## src/rtl/param_type_serializer.sv

```systemverilog
// Serializes one value of packed type T into N_BEATS beats of BEAT_W bits.
// Build option: define PARAM_TYPE_SERIALIZER_MSB_FIRST_EN for most-significant-beat-first order.
module param_type_serializer #(
  parameter type         T       = bit [31:0],
  parameter int unsigned BEAT_W  = 8,
  localparam int unsigned N_BEATS = ($bits(T) + BEAT_W - 1) / BEAT_W,
  localparam type        CNT_T   = logic [$clog2(N_BEATS + 1)-1:0]
) (
  input  logic              clk,
  input  logic              rst_n,
  input  logic              in_valid_i,
  output logic              in_ready_o,
  input  T                  in_data_i,
  output logic              out_valid_o,
  input  logic              out_ready_i,
  output logic [BEAT_W-1:0] out_data_o,
  output logic              out_last_o
);

  localparam int unsigned TW = $bits(T);
  localparam int unsigned PW = N_BEATS * BEAT_W;

  typedef enum logic [0:0] {StIdle, StSend} state_e;

  state_e        state_q;
  CNT_T          cnt_q;
  logic [PW-1:0] shift_q;
  logic [PW-1:0] load_val;
  logic [PW-1:0] shift_nxt;
  logic          out_valid_q;
  logic          out_last_q;

  always_comb begin
    load_val = '0;
    load_val[TW-1:0] = in_data_i;
`ifdef PARAM_TYPE_SERIALIZER_MSB_FIRST_EN
    // Left-align so padding lands in the low bits of the final beat.
    load_val  = load_val << (PW - TW);
    shift_nxt = shift_q << BEAT_W;
`else
    shift_nxt = shift_q >> BEAT_W;
`endif
  end

`ifdef PARAM_TYPE_SERIALIZER_MSB_FIRST_EN
  assign out_data_o = shift_q[PW-1 -: BEAT_W];
`else
  assign out_data_o = shift_q[BEAT_W-1:0];
`endif

  assign out_valid_o = out_valid_q;
  assign out_last_o  = out_last_q;

  // Accepting during the final beat's handshake gives zero-bubble back-to-back values.
  assign in_ready_o = (state_q == StIdle) ||
                      ((state_q == StSend) && out_ready_i && out_last_q);

  always_ff @(posedge clk or negedge rst_n) begin
    if (!rst_n) begin
      state_q     <= StIdle;
      cnt_q       <= '0;
      shift_q     <= '0;
      out_valid_q <= 1'b0;
      out_last_q  <= 1'b0;
    end else begin
      unique case (state_q)
        StIdle: begin
          if (in_valid_i) begin
            state_q     <= StSend;
            shift_q     <= load_val;
            cnt_q       <= CNT_T'(N_BEATS - 1);
            out_valid_q <= 1'b1;
            out_last_q  <= (N_BEATS == 1);
          end
        end
        StSend: begin
          if (out_ready_i) begin
            if (cnt_q != '0) begin
              shift_q    <= shift_nxt;
              cnt_q      <= cnt_q - CNT_T'(1);
              out_last_q <= (cnt_q == CNT_T'(1));
            end else if (in_valid_i) begin
              shift_q     <= load_val;
              cnt_q       <= CNT_T'(N_BEATS - 1);
              out_valid_q <= 1'b1;
              out_last_q  <= (N_BEATS == 1);
            end else begin
              state_q     <= StIdle;
              out_valid_q <= 1'b0;
              out_last_q  <= 1'b0;
            end
          end
        end
        default: state_q <= StIdle;
      endcase
    end
  end

endmodule
```

## config.mk

```make
export PLATFORM = asap7
export DESIGN_NAME = param_type_serializer
export DESIGN_NICKNAME = d
export VERILOG_FILES = /design/src/rtl/param_type_serializer.sv
export SDC_FILE = /design/constraint.sdc
export NUM_CORES = 1
export LEC_CHECK = 0
export ABC_AREA = 1
export BUFFER_PORTS_ARGS = -buffer_cell BUFx2_ASAP7_75t_R
export CORE_ASPECT_RATIO = 1.75
export CORE_MARGIN = 1
export CORE_UTILIZATION = 35
export CORNER = TC
export CTS_CLUSTER_SIZE = 30
export DETAILED_ROUTE_END_ITERATION = 8
export PLACE_DENSITY = 0.61
export SYNTH_ARGS = -nofsm -noshare
export SYNTH_HDL_FRONTEND = slang
export SYNTH_SLANG_ARGS = --single-unit
```

## constraint.sdc

```tcl
# times in ps, capacitances in fF
create_clock -name clk -period 311 [get_ports clk]
set_input_delay 31.1 -clock clk [delete_from_list [all_inputs] [get_ports clk]]
set_output_delay 31.1 -clock clk [all_outputs]
set_load 5 [all_outputs]
```

==> implementation parameters, run 1 <==
Parameter                              Value

Setup path
  Origin of the critical flop-to-flop path    state_q
  Cell type group with the largest total delay on the critical path    simple AND/OR/NAND/NOR gates
  Cells along the critical path    BUFx3 > NOR2x2 > INVx1 > NAND2x1 > OAI22x1
  Peak fanout along the critical path    9
  Peak per-stage delay on the critical path    79 ps
  Launching element type of the critical path    register
  Crit path buffers/inverters    2
  Critical path data required time    362 ps
  Reg-to-reg critical path endpoint    shift_q[30]
  Slowest-stage cell, CP    DFFASRHQNx1_ASAP7_75t_R
  Depth of the worst register-to-register path    5
  Category of the critical setup timing path    register to register
  Cell depth of the worst setup path    5
  Setup crit end kind    register
  Setup slack on the worst flop-to-flop path    37 ps
  Arrival time reported for the critical path endpoint    325 ps

Floorplan
  Overall die width    9.80 um
  Area of the die    153 um^2
  Number of placement rows    50
  Core Box Area    105 um^2
  Initial core utilization    35.5%
  Vertical die dimension    15.7 um
  I/O pin total    47

GRT
  Number of global-route vias before repair    2461
  Largest net degree at the start of global routing    39
  Wire length of the first global-routing pass    1180 um
  Global-route usage over all layers    6.04%
  Aggregate global routing overflow    0

STA
  Crit path time final    274 ps
  Skew final    3.03 ps
  Slew at the pin with the worst max-slew slack    177 ps
  Fmax achieved    3.65 GHz
  Aggregate negative setup slack    0 ps
  Finish-stage setup viols    0
  Final Cycle Share    88.0%
  Relative slew margins    44.8%
  RSZ-0062 raised after global routing    false
  Max-slew violations    0
  Final Worst Setup Slack    37.4 ps
  Fin. Hold Viols    0

Cells and area
  Count of nets after finishing    383
  Ant diodes    0
  Count of placed standard cells in the final layout, fillers left out    448
  Register area    14.4 um^2
  Fraction of layout instances using a drive strength above 1    28.2%
  Area taken by multi-input logic gates    18.7 um^2
  Layout-stage area growth over the synthesis result    20.3%
  Number of fillers in the final layout    610
  Design Area, Final    44.9 um^2

Yosys
  Synth warnings    1
  Biggest area contributors in the synthesized netlist    DFFASRHQNx1_ASAP7_75t_R, OAI21x1_ASAP7_75t_R, AND2x2_ASAP7_75t_R
  Count of mapped cells out of synthesis    271
  Share of synthesized area occupied by flip-flops and latches    38.6%
  Area fraction of the dominant cell type after synthesis    38.6%
  Biggest area consumer among synthesized cells    DFFASRHQNx1_ASAP7_75t_R
  Mapped Area    37.3 um^2
  Post-synthesis average cell area    0.138 um^2
  Synthesis-stage register bit count    38
  Number of unique standard cell types used by synthesis    20

Clock network
  Clock-pin slew of the registers on the worst-case setup and hold paths    23 ps
  Number of clock buffers inserted by TritonCTS    5
  Resized cells post-CTS    0
  Clock latency on the worst-skew pair    56 ps
  Clock tree from TritonCTS    built
  Clock net sink count    38
  Clock Path Buffers    2
  Clock H-tree levels    2
  Root buffer cell    BUFx4_ASAP7_75t_R

Drt
  First DRT Iteration DRCs    37
  Wire length after detailed routing    709 um
  Wire length per cell after detailed routing    1.58 um
  Total DRC errors in the routed layout    0
  Detailed Routing Iterations Pass 1    3
  Final antenna-violating net count    0
  Vias    2540
  Vias per std cell    5.67

Run status
  Run status    finished, final reports clean

Placed design
  Worst setup timing slack at the placement stage    38.6 ps
  Routability congestion estimate from global placement    0.524
  Number of buffer cells added on primary ports    46
  Cell area after placement    43.8 um^2
  DP Wirelength    516 um
  Cell Count Post-Placement    439

Power and ir drop
  Leakage power figure    27.7 nW
  PwrDens    20800 nW/um^2
  Peak supply drop    4.83 mV

Min path
  Type of the tightest min-delay check    primary input to async pin

Job
  Number of max-cap violations    0
[routing by layer]
layer | global-route usage, % | wire length [um] | share of wire (%) | up-vias
M7 | 0 | 0 | 0 | -
M2 | 12.3 | 247 | 35 | 1400
M4 | 1.73 | 46 | 6.5 | 32
M6 | 0 | 0 | 0 | 0
M1 | - | - | - | 1001
M5 | 2.48 | 32 | 4.5 | 0
M3 | 12.8 | 382 | 54 | 107
[worst max-delay path by stage]
stage | startpoint | to | slack, ps
3_5_place_dp | state_q | shift_q[30] | 39
3_3_place_gp | state_q | shift_q[31] | 39
5_1_grt | state_q | shift_q[25] | 24
4_1_cts | state_q | shift_q[25] | 34
6_report | state_q | shift_q[30] | 37
2_1_floorplan | state_q | shift_q[10] | 37
[cells in the mapped netlist (all sizes together)]
| library cell | instances |
|---|---|
| BUF | 28 |
| OR3 | 2 |
| TIEHI | 1 |
| NAND2 | 5 |
| AND2 | 25 |
| INV | 32 |
| DFFASRHQN | 38 |
| OA21 | 1 |
| OAI22 | 7 |
| AO21 | 14 |
| OAI21 | 102 |
| NOR2 | 13 |
| NOR3 | 1 |
| AOI21 | 2 |
[layout by cell type (no fill, tap or decap)]
| master | count |
|---|---|
| BUFx10_ASAP7_75t_R | 1 |
| OAI22x1_ASAP7_75t_R | 7 |
| INVx1_ASAP7_75t_R | 31 |
| BUFx2_ASAP7_75t_R | 47 |
| NOR2x1_ASAP7_75t_R | 10 |
| OR3x1_ASAP7_75t_R | 2 |
| TIEHIx1_ASAP7_75t_R | 38 |
| NOR3x1_ASAP7_75t_R | 1 |
| AND2x2_ASAP7_75t_R | 25 |
| NOR2x2_ASAP7_75t_R | 3 |
| BUFx6f_ASAP7_75t_R | 3 |
| AOI21x1_ASAP7_75t_R | 2 |
| OAI21x1_ASAP7_75t_R | 102 |
| AO21x1_ASAP7_75t_R | 14 |
| BUFx3_ASAP7_75t_R | 10 |
| DFFASRHQNx1_ASAP7_75t_R | 38 |
| OA21x2_ASAP7_75t_R | 1 |
| BUFx8_ASAP7_75t_R | 1 |
| INVx2_ASAP7_75t_R | 1 |
| NAND2x1_ASAP7_75t_R | 5 |
| INVx4_ASAP7_75t_R | 1 |
| BUFx4_ASAP7_75t_R | 5 |
[what timing repair did]
item,in CTS,in global routing
setup buffers,0,0
hold endpoints to repair,1,0
hold buffers,1,0
[layout make-up]
class                      instances  share of cell area [%]
clock buffer                       7                    1.98
clock inverter                     1                   0.195
inverter                          32                    3.15
multi-input combinational        172                    41.8
sequential                        38                    32.1
tap                              100                    6.50
tie                               38                    3.70
timing repair buffer              60                    10.6
[where the power goes]
group,switching [mW],internal [mW]
Clock,0.0520,0.0548
Combinational,0.358,0.194
Sequential,0.0516,0.225
[per-stage QoR]
| step | hold slack, ps | power [mW] | utilization [%] |
|---|---|---|---|
| after floorplan | 9.94 | 0.781 | - |
| after global placement | 63.3 | 0.832 | 41.7 |
| after detailed placement | 63.8 | 0.838 | 41.7 |
| after CTS | 3.64 | 0.943 | 42.7 |
| after global routing | 4.08 | 0.978 | 42.7 |
| final | 2.89 | 0.935 | 42.7 |
[kinds of logic (layout without fill, tap and decap cells)]
| family | count (synthesis) | in the layout | synth area share, % |
|---|---|---|---|
| other | 1 | 38 | 0.117 |
| AND/OR/NAND/NOR | 46 | 46 | 11.5 |
| AO/OA/AOI/OAI | 126 | 126 | 38.8 |
| buffers and inverters | 60 | 100 | 11.0 |
| flip-flops | 38 | 38 | 38.6 |
[state kept, by name (all words and copies together) (netlist names)]
name	flops
out_valid_o	1
cnt_q	3
out_last_o	1
state_q	1
shift_q	32
Note: power is estimated with default switching activity, not from simulation.
==> run 2, diff against run 1 <==
--- a/config.mk
+++ b/config.mk
@@ -13,7 +13,7 @@
 export CORNER = TC
 export CTS_CLUSTER_SIZE = 30
 export DETAILED_ROUTE_END_ITERATION = 8
-export PLACE_DENSITY = 0.61
+export PLACE_DENSITY = 0.62
 export SYNTH_ARGS = -nofsm -noshare
 export SYNTH_HDL_FRONTEND = slang
 export SYNTH_SLANG_ARGS = --single-unit
==> implementation parameters, run 2 (synthesized netlist as in run 1, its figures left out) <==
Parameter                              Value

Run status
  Run status    finished, final reports clean

GRT
  Aggregate global routing overflow    0 (unchanged)
  Number of global-route vias before repair    2625 (+6.7%)
  Global-route usage over all layers    6.16% (+0.11 points)
  Largest net degree at the start of global routing    39 (unchanged)
  Wire length of the first global-routing pass    1200 um (+2.2%)

Clock network
  Clock net sink count    38 (unchanged)
  Clock latency on the worst-skew pair    56 ps (about the same)
  Root buffer cell    BUFx4_ASAP7_75t_R
  Clock tree from TritonCTS    built
  Clock-pin slew of the registers on the worst-case setup and hold paths    23 ps (about the same)
  Clock H-tree levels    2 (unchanged)
  Clock Path Buffers    2 (unchanged)
  Number of clock buffers inserted by TritonCTS    5 (unchanged)
  Resized cells post-CTS    0 (unchanged)

Cells and area
  Number of fillers in the final layout    591 (-3.1%)
  Ant diodes    0 (unchanged)
  Post-layout util    42.9% (+0.13 points)
  Registers with the highest flip-flop counts    shift_q x32, cnt_q x3
  Register with the most flip-flops    shift_q
  Fraction of layout instances using a drive strength above 1    28.8% (+0.61 points)
  Layout-stage area growth over the synthesis result    20.6%
  Area taken by multi-input logic gates    18.7 um^2 (unchanged)
  Register area    14.4 um^2 (unchanged)
  Number of flip-flops in the largest register    32 (unchanged)
  Design Area, Final    45.0 um^2 (+0.29%)
  Count of nets after finishing    386 (+0.78%)
  Commonest non-fill, non-tap cell in the layout    OAI21x1_ASAP7_75t_R
  Leading cell types in the layout, fill and taps excluded    OAI21x1_ASAP7_75t_R, BUFx2_ASAP7_75t_R, DFFASRHQNx1_ASAP7_75t_R, TIEHIx1_ASAP7_75t_R, INVx1_ASAP7_75t_R

STA
  Post-route worst hold slack    3.39 ps (+0.499 ps)
  Slew at the pin with the worst max-slew slack    173 ps (-3.61 ps)
  Finish-stage setup viols    0 (unchanged)
  Relative slew margins    45.9% (+1.1 points)
  Fmax achieved    3.59 GHz (-1.8%)
  Fin. Hold Viols    0 (unchanged)
  Final Cycle Share    89.6% (+1.6 points)
  Final Worst Setup Slack    32.5 ps (-4.90 ps)
  Crit path time final    279 ps (+4.90 ps)
  RSZ-0062 raised after global routing    false
  Skew final    2.62 ps (-0.409 ps)
  Max-slew violations    0 (unchanged)
  Aggregate negative setup slack    0 ps (unchanged)

Power and ir drop
  PwrDens    20700 nW/um^2 (-0.46%)
  Reg power frac    29.7% (about the same)
  Net switching power    0.458 mW (-0.74%)
  Leakage power figure    27.8 nW (+0.24%)
  Cell-internal power    0.475 mW (+0.39%)
  Switching power as a share of total power    49.1% (-0.28 points)
  Part of the power in the clock network    11.2% (-0.2 points)
  Relative contribution of combinational cells to total power    59.1% (about the same)
  Peak supply drop    4.93 mV (+2.2%)

Floorplan
  I/O pin total    47 (unchanged)
  Overall die width    9.80 um (unchanged)
  Area of the die    153 um^2 (unchanged)
  Number of placement rows    50 (unchanged)
  Core Box Area    105 um^2 (unchanged)
  Vertical die dimension    15.7 um (unchanged)
  Initial core utilization    35.5% (unchanged)

Drt
  Final antenna-violating net count    0 (unchanged)
  Vias    2510 (-1.2%)
  Routed length on M2    232 um (-6.1%)
  Total DRC errors in the routed layout    0 (unchanged)
  Wire length after detailed routing    715 um (+0.85%)
  DR WL M4    54 um (+17%)
  First DRT Iteration DRCs    48 (+30%)
  Vias per std cell    5.57 (-1.8%)
  Highest signal layer in the routed design    M5
  Wire length per cell after detailed routing    1.59 um (+0.18%)
  Detailed Routing Iterations Pass 1    4 (+1)
  Detail Route M3 WL    394 um (+3.1%)

Placed design
  DP Wirelength    528 um (+2.4%)
  Routability congestion estimate from global placement    0.514 (-2.0%)
  Worst setup timing slack at the placement stage    35.3 ps (-3.29 ps)
  Number of buffer cells added on primary ports    46 (unchanged)
  Cell area after placement    44.0 um^2 (+0.33%)

Setup path
  Category of the critical setup timing path    register to register
  Setup crit end kind    register
  Peak fanout along the critical path    10 (+1)
  Setup slack on the worst flop-to-flop path    32 ps (-5 ps)
  Slowest-stage cell, CP    DFFASRHQNx1_ASAP7_75t_R
  Critical path data required time    359 ps (-3 ps)
  Cells along the critical path    BUFx3 > NOR2x2 > INVx1 > NAND2x1 > OAI22x1
  Peak per-stage delay on the critical path    78 ps (about the same)
  Launching element type of the critical path    register
  Arrival time reported for the critical path endpoint    327 ps (+2 ps)

Min path
  Type of the tightest min-delay check    primary input to async pin

Job
  Number of max-cap violations    0 (unchanged)
-- run 2: final timing paths --
| kind | start | to | depth (start not counted) |
|---|---|---|---|
| setup / recovery | state_q | shift_q[31] | 5 |
| hold / removal | rst_n | shift_q[1] | 1 |
| setup reg to reg | state_q | shift_q[31] | 5 |
| hold reg to reg | shift_q[31] | shift_q[31] | 1 |
| max in group asynchronous | rst_n | shift_q[30] | 1 |
| min in group clk | in_data_i[25] | shift_q[25] | 4 |
-- run 2: power by group through the flow --
stage,clock network (mW),registers (mW),logic (mW)
floorplan,0,0.271,0.510
global route,0.110,0.282,0.587
global placement,0,0.281,0.552
finish,0.105,0.277,0.552
detailed placement,0,0.282,0.556
CTS,0.107,0.278,0.557
-- run 2: stage by stage --
stage / total power, mW / cells
2_1_floorplan: 0.781 / 308
3_3_place_gp: 0.833 / 442
3_5_place_dp: 0.839 / 442
4_1_cts: 0.942 / 451
5_1_grt: 0.979 / 451
6_report: 0.933 / 451
-- run 2: cell type report --
cell class	count	area share (%)
Tap cell	100	6.48
Timing Repair Buffer	63	10.9
Tie cell	38	3.69
Clock buffer	8	2.14
Inverter	32	3.14
Multi-Input combinational cell	172	41.7
Sequential cell	38	32.0
-- run 2: layer usage --
metal,global-route usage [%],vias to the layer above
M5,2.56,0
M6,0,0
M3,14.0,126
M4,1.81,28
M7,0,-
M2,11.3,1349
M1,-,1007
-- run 2: timing repair --
action                                 CTS  global route
setup endpoints to repair                0             0
setup buffers                            0             0
hold buffers                             1             0
endpoints found under the hold margin    1             0
-- run 2: worst max-delay path, delay by kind of cell (launching register included) --
family / cells / cell delay, ps
compound gates: 1 / 25
buf+inv: 2 / 74
flops: 1 / 78
simple gates: 2 / 90
==> run 3, diff against run 2 <==
--- a/config.mk
+++ b/config.mk
@@ -11,8 +11,10 @@
 export CORE_MARGIN = 1
 export CORE_UTILIZATION = 35
 export CORNER = TC
+export CTS_BUF_LIST = BUFx8_ASAP7_75t_R
 export CTS_CLUSTER_SIZE = 30
 export DETAILED_ROUTE_END_ITERATION = 8
+export HOLD_SLACK_MARGIN = 10.0
 export PLACE_DENSITY = 0.62
 export SYNTH_ARGS = -nofsm -noshare
 export SYNTH_HDL_FRONTEND = slang
==> implementation parameters, run 3 (synthesized netlist as in run 1, its figures left out) <==
Parameter                              Value

Setup path
  Cells along the critical path    BUFx3 > NOR2x2 > INVx1 > NAND2x1 > OAI22x1
  Depth of the worst register-to-register path    5 (unchanged)
  Slowest-stage cell, CP    DFFASRHQNx1_ASAP7_75t_R
  Peak per-stage delay on the critical path    76 ps (-2 ps)
  Critical path data required time    351 ps (-8 ps)
  Launching element type of the critical path    register
  Category of the critical setup timing path    register to register
  Peak fanout along the critical path    10 (unchanged)
  Setup crit end kind    register
  Arrival time reported for the critical path endpoint    317 ps (-10 ps)

GRT
  Wire length of the first global-routing pass    1200 um (-0.42%)
  Aggregate global routing overflow    0 (unchanged)
  Number of global-route vias before repair    2613 (-0.46%)
  Largest net degree at the start of global routing    39 (unchanged)
  Global-route usage over all layers    6.14% (-0.014 points)

Placed design
  DP Wirelength    528 um (unchanged)
  Routability congestion estimate from global placement    0.514 (unchanged)
  Number of buffer cells added on primary ports    46 (unchanged)

Cells and area
  Ant diodes    0 (unchanged)
  Number of flip-flops in the largest register    32 (unchanged)
  Post-layout util    43.0% (+0.11 points)
  Layout-stage area growth over the synthesis result    21.0%
  Register with the most flip-flops    shift_q
  Leading cell types in the layout, fill and taps excluded    OAI21x1_ASAP7_75t_R, BUFx2_ASAP7_75t_R, DFFASRHQNx1_ASAP7_75t_R, TIEHIx1_ASAP7_75t_R, INVx1_ASAP7_75t_R
  Number of fillers in the final layout    588 (-0.51%)
  Register area    14.4 um^2 (unchanged)
  Count of nets after finishing    385 (-0.26%)
  Area taken by multi-input logic gates    18.7 um^2 (unchanged)
  Commonest non-fill, non-tap cell in the layout    OAI21x1_ASAP7_75t_R
  Registers with the highest flip-flop counts    shift_q x32, cnt_q x3
  Fraction of layout instances using a drive strength above 1    28.3% (-0.49 points)

Clock network
  Clock Path Buffers    2 (unchanged)
  Clock-pin slew of the registers on the worst-case setup and hold paths    16 ps (-7 ps)
  Clock H-tree levels    2 (unchanged)
  Clock tree from TritonCTS    built
  Clock net sink count    38 (unchanged)
  Resized cells post-CTS    0 (unchanged)
  Root buffer cell    BUFx8_ASAP7_75t_R
  Post-CTS setup buffers    0 (unchanged)
  Clock latency on the worst-skew pair    47 ps (-9 ps)
  Hold-fix buffers, CTS    0 (-1)
  Number of clock buffers inserted by TritonCTS    5 (unchanged)

STA
  Final Cycle Share    88.9% (-0.63 points)
  Finish-stage setup viols    0 (unchanged)
  Relative slew margins    46.0% (about the same)
  Aggregate negative setup slack    0 ps (unchanged)
  Max-slew violations    0 (unchanged)
  Skew final    1.61 ps (-1.01 ps)
  Crit path time final    277 ps (-1.96 ps)
  RSZ-0062 raised after global routing    false
  Fin. Hold Viols    0 (unchanged)
  Fmax achieved    3.62 GHz (+0.71%)
  Slew at the pin with the worst max-slew slack    173 ps (-0.0889 ps)

Floorplan
  Area of the die    153 um^2 (unchanged)
  Initial core utilization    35.5% (unchanged)
  Number of placement rows    50 (unchanged)
  Core Box Area    105 um^2 (unchanged)
  Overall die width    9.80 um (unchanged)
  I/O pin total    47 (unchanged)
  Vertical die dimension    15.7 um (unchanged)

Drt
  Final antenna-violating net count    0 (unchanged)
  Vias    2497 (-0.52%)
  Wire length per cell after detailed routing    1.58 um (-0.34%)
  First DRT Iteration DRCs    38 (-21%)
  Detailed Routing Iterations Pass 1    4 (unchanged)
  Wire length after detailed routing    711 um (-0.56%)
  Vias per std cell    5.55 (-0.30%)
  Total DRC errors in the routed layout    0 (unchanged)

Run status
  Run status    finished, final reports clean

Power and ir drop
  Net switching power    0.460 mW (+0.43%)
  Cell-internal power    0.487 mW (+2.4%)
  Relative contribution of combinational cells to total power    58.2% (-0.9 points)
  Reg power frac    29.4% (-0.3 points)
  Switching power as a share of total power    48.6% (-0.48 points)
  PwrDens    21000 nW/um^2 (+1.2%)
  Part of the power in the clock network    12.4% (+1.2 points)
  Leakage power figure    28.0 nW (+0.83%)
  Peak supply drop    4.93 mV (about the same)

Min path
  Cell depth of the worst min-delay path    3
  Type of the tightest min-delay check    primary input to register

Job
  Number of max-cap violations    0 (unchanged)
-- run 3: final timing paths --
path,start,endpoint,slack (ps)
setup / recovery,state_q,shift_q[31],34
hold / removal,out_ready_i,shift_q[27],12
setup reg to reg,state_q,shift_q[31],34
hold reg to reg,shift_q[24],shift_q[24],64
max in group asynchronous,rst_n,shift_q[31],264
min in group asynchronous,rst_n,shift_q[1],12
-- run 3: cell type report --
type,count,area share [%]
repair buffers,62,10.7
tie cells,38,3.68
multi-input cells,172,41.6
inverters,32,3.14
clock buffers,6,2.33
flip-flops and latches,38,31.9
well taps,100,6.46
clock inverters,2,0.226
-- run 3: through the flow --
step	total power, mW	hold slack [ps]	area, um^2	setup WS (ps)	cells
2_1_floorplan	0.781	9.94	38.9	37.3	308
3_3_place_gp	0.833	63.8	44.0	39.2	442
3_5_place_dp	0.839	64.5	44.0	35.3	442
4_1_cts	0.955	10.7	45.1	34.1	450
5_1_grt	0.992	11.6	45.1	22.4	450
6_report	0.947	11.6	45.1	34.4	450
-- run 3: layer usage --
layer / vias to the layer above / GRT usage (%) / share of wire (%) / wire [um]
M6: 0 / 0 / 0 / 0
M2: 1343 / 11.3 / 32 / 229
M1: 1005 / - / - / -
M3: 120 / 13.9 / 55 / 391
M4: 29 / 1.84 / 7.5 / 53
M7: - / 0 / 0 / 0
M5: 0 / 2.64 / 5.2 / 37
-- run 3: critical path, delay by kind of cell, from the launching register on --
family,cells,cell delay [ps]
AO/OA/AOI/OAI,1,25
buffers and inverters,2,74
flip-flops,1,76
AND/OR/NAND/NOR,2,90
-- run 3: power by group through the flow --
stage                     Clock [mW]  Combinational (mW)  Sequential (mW)
after floorplan                    0               0.510            0.271
after global placement             0               0.552            0.281
after detailed placement           0               0.556            0.282
after CTS                      0.119               0.557            0.279
after global routing           0.123               0.586            0.283
final                          0.117               0.551            0.278
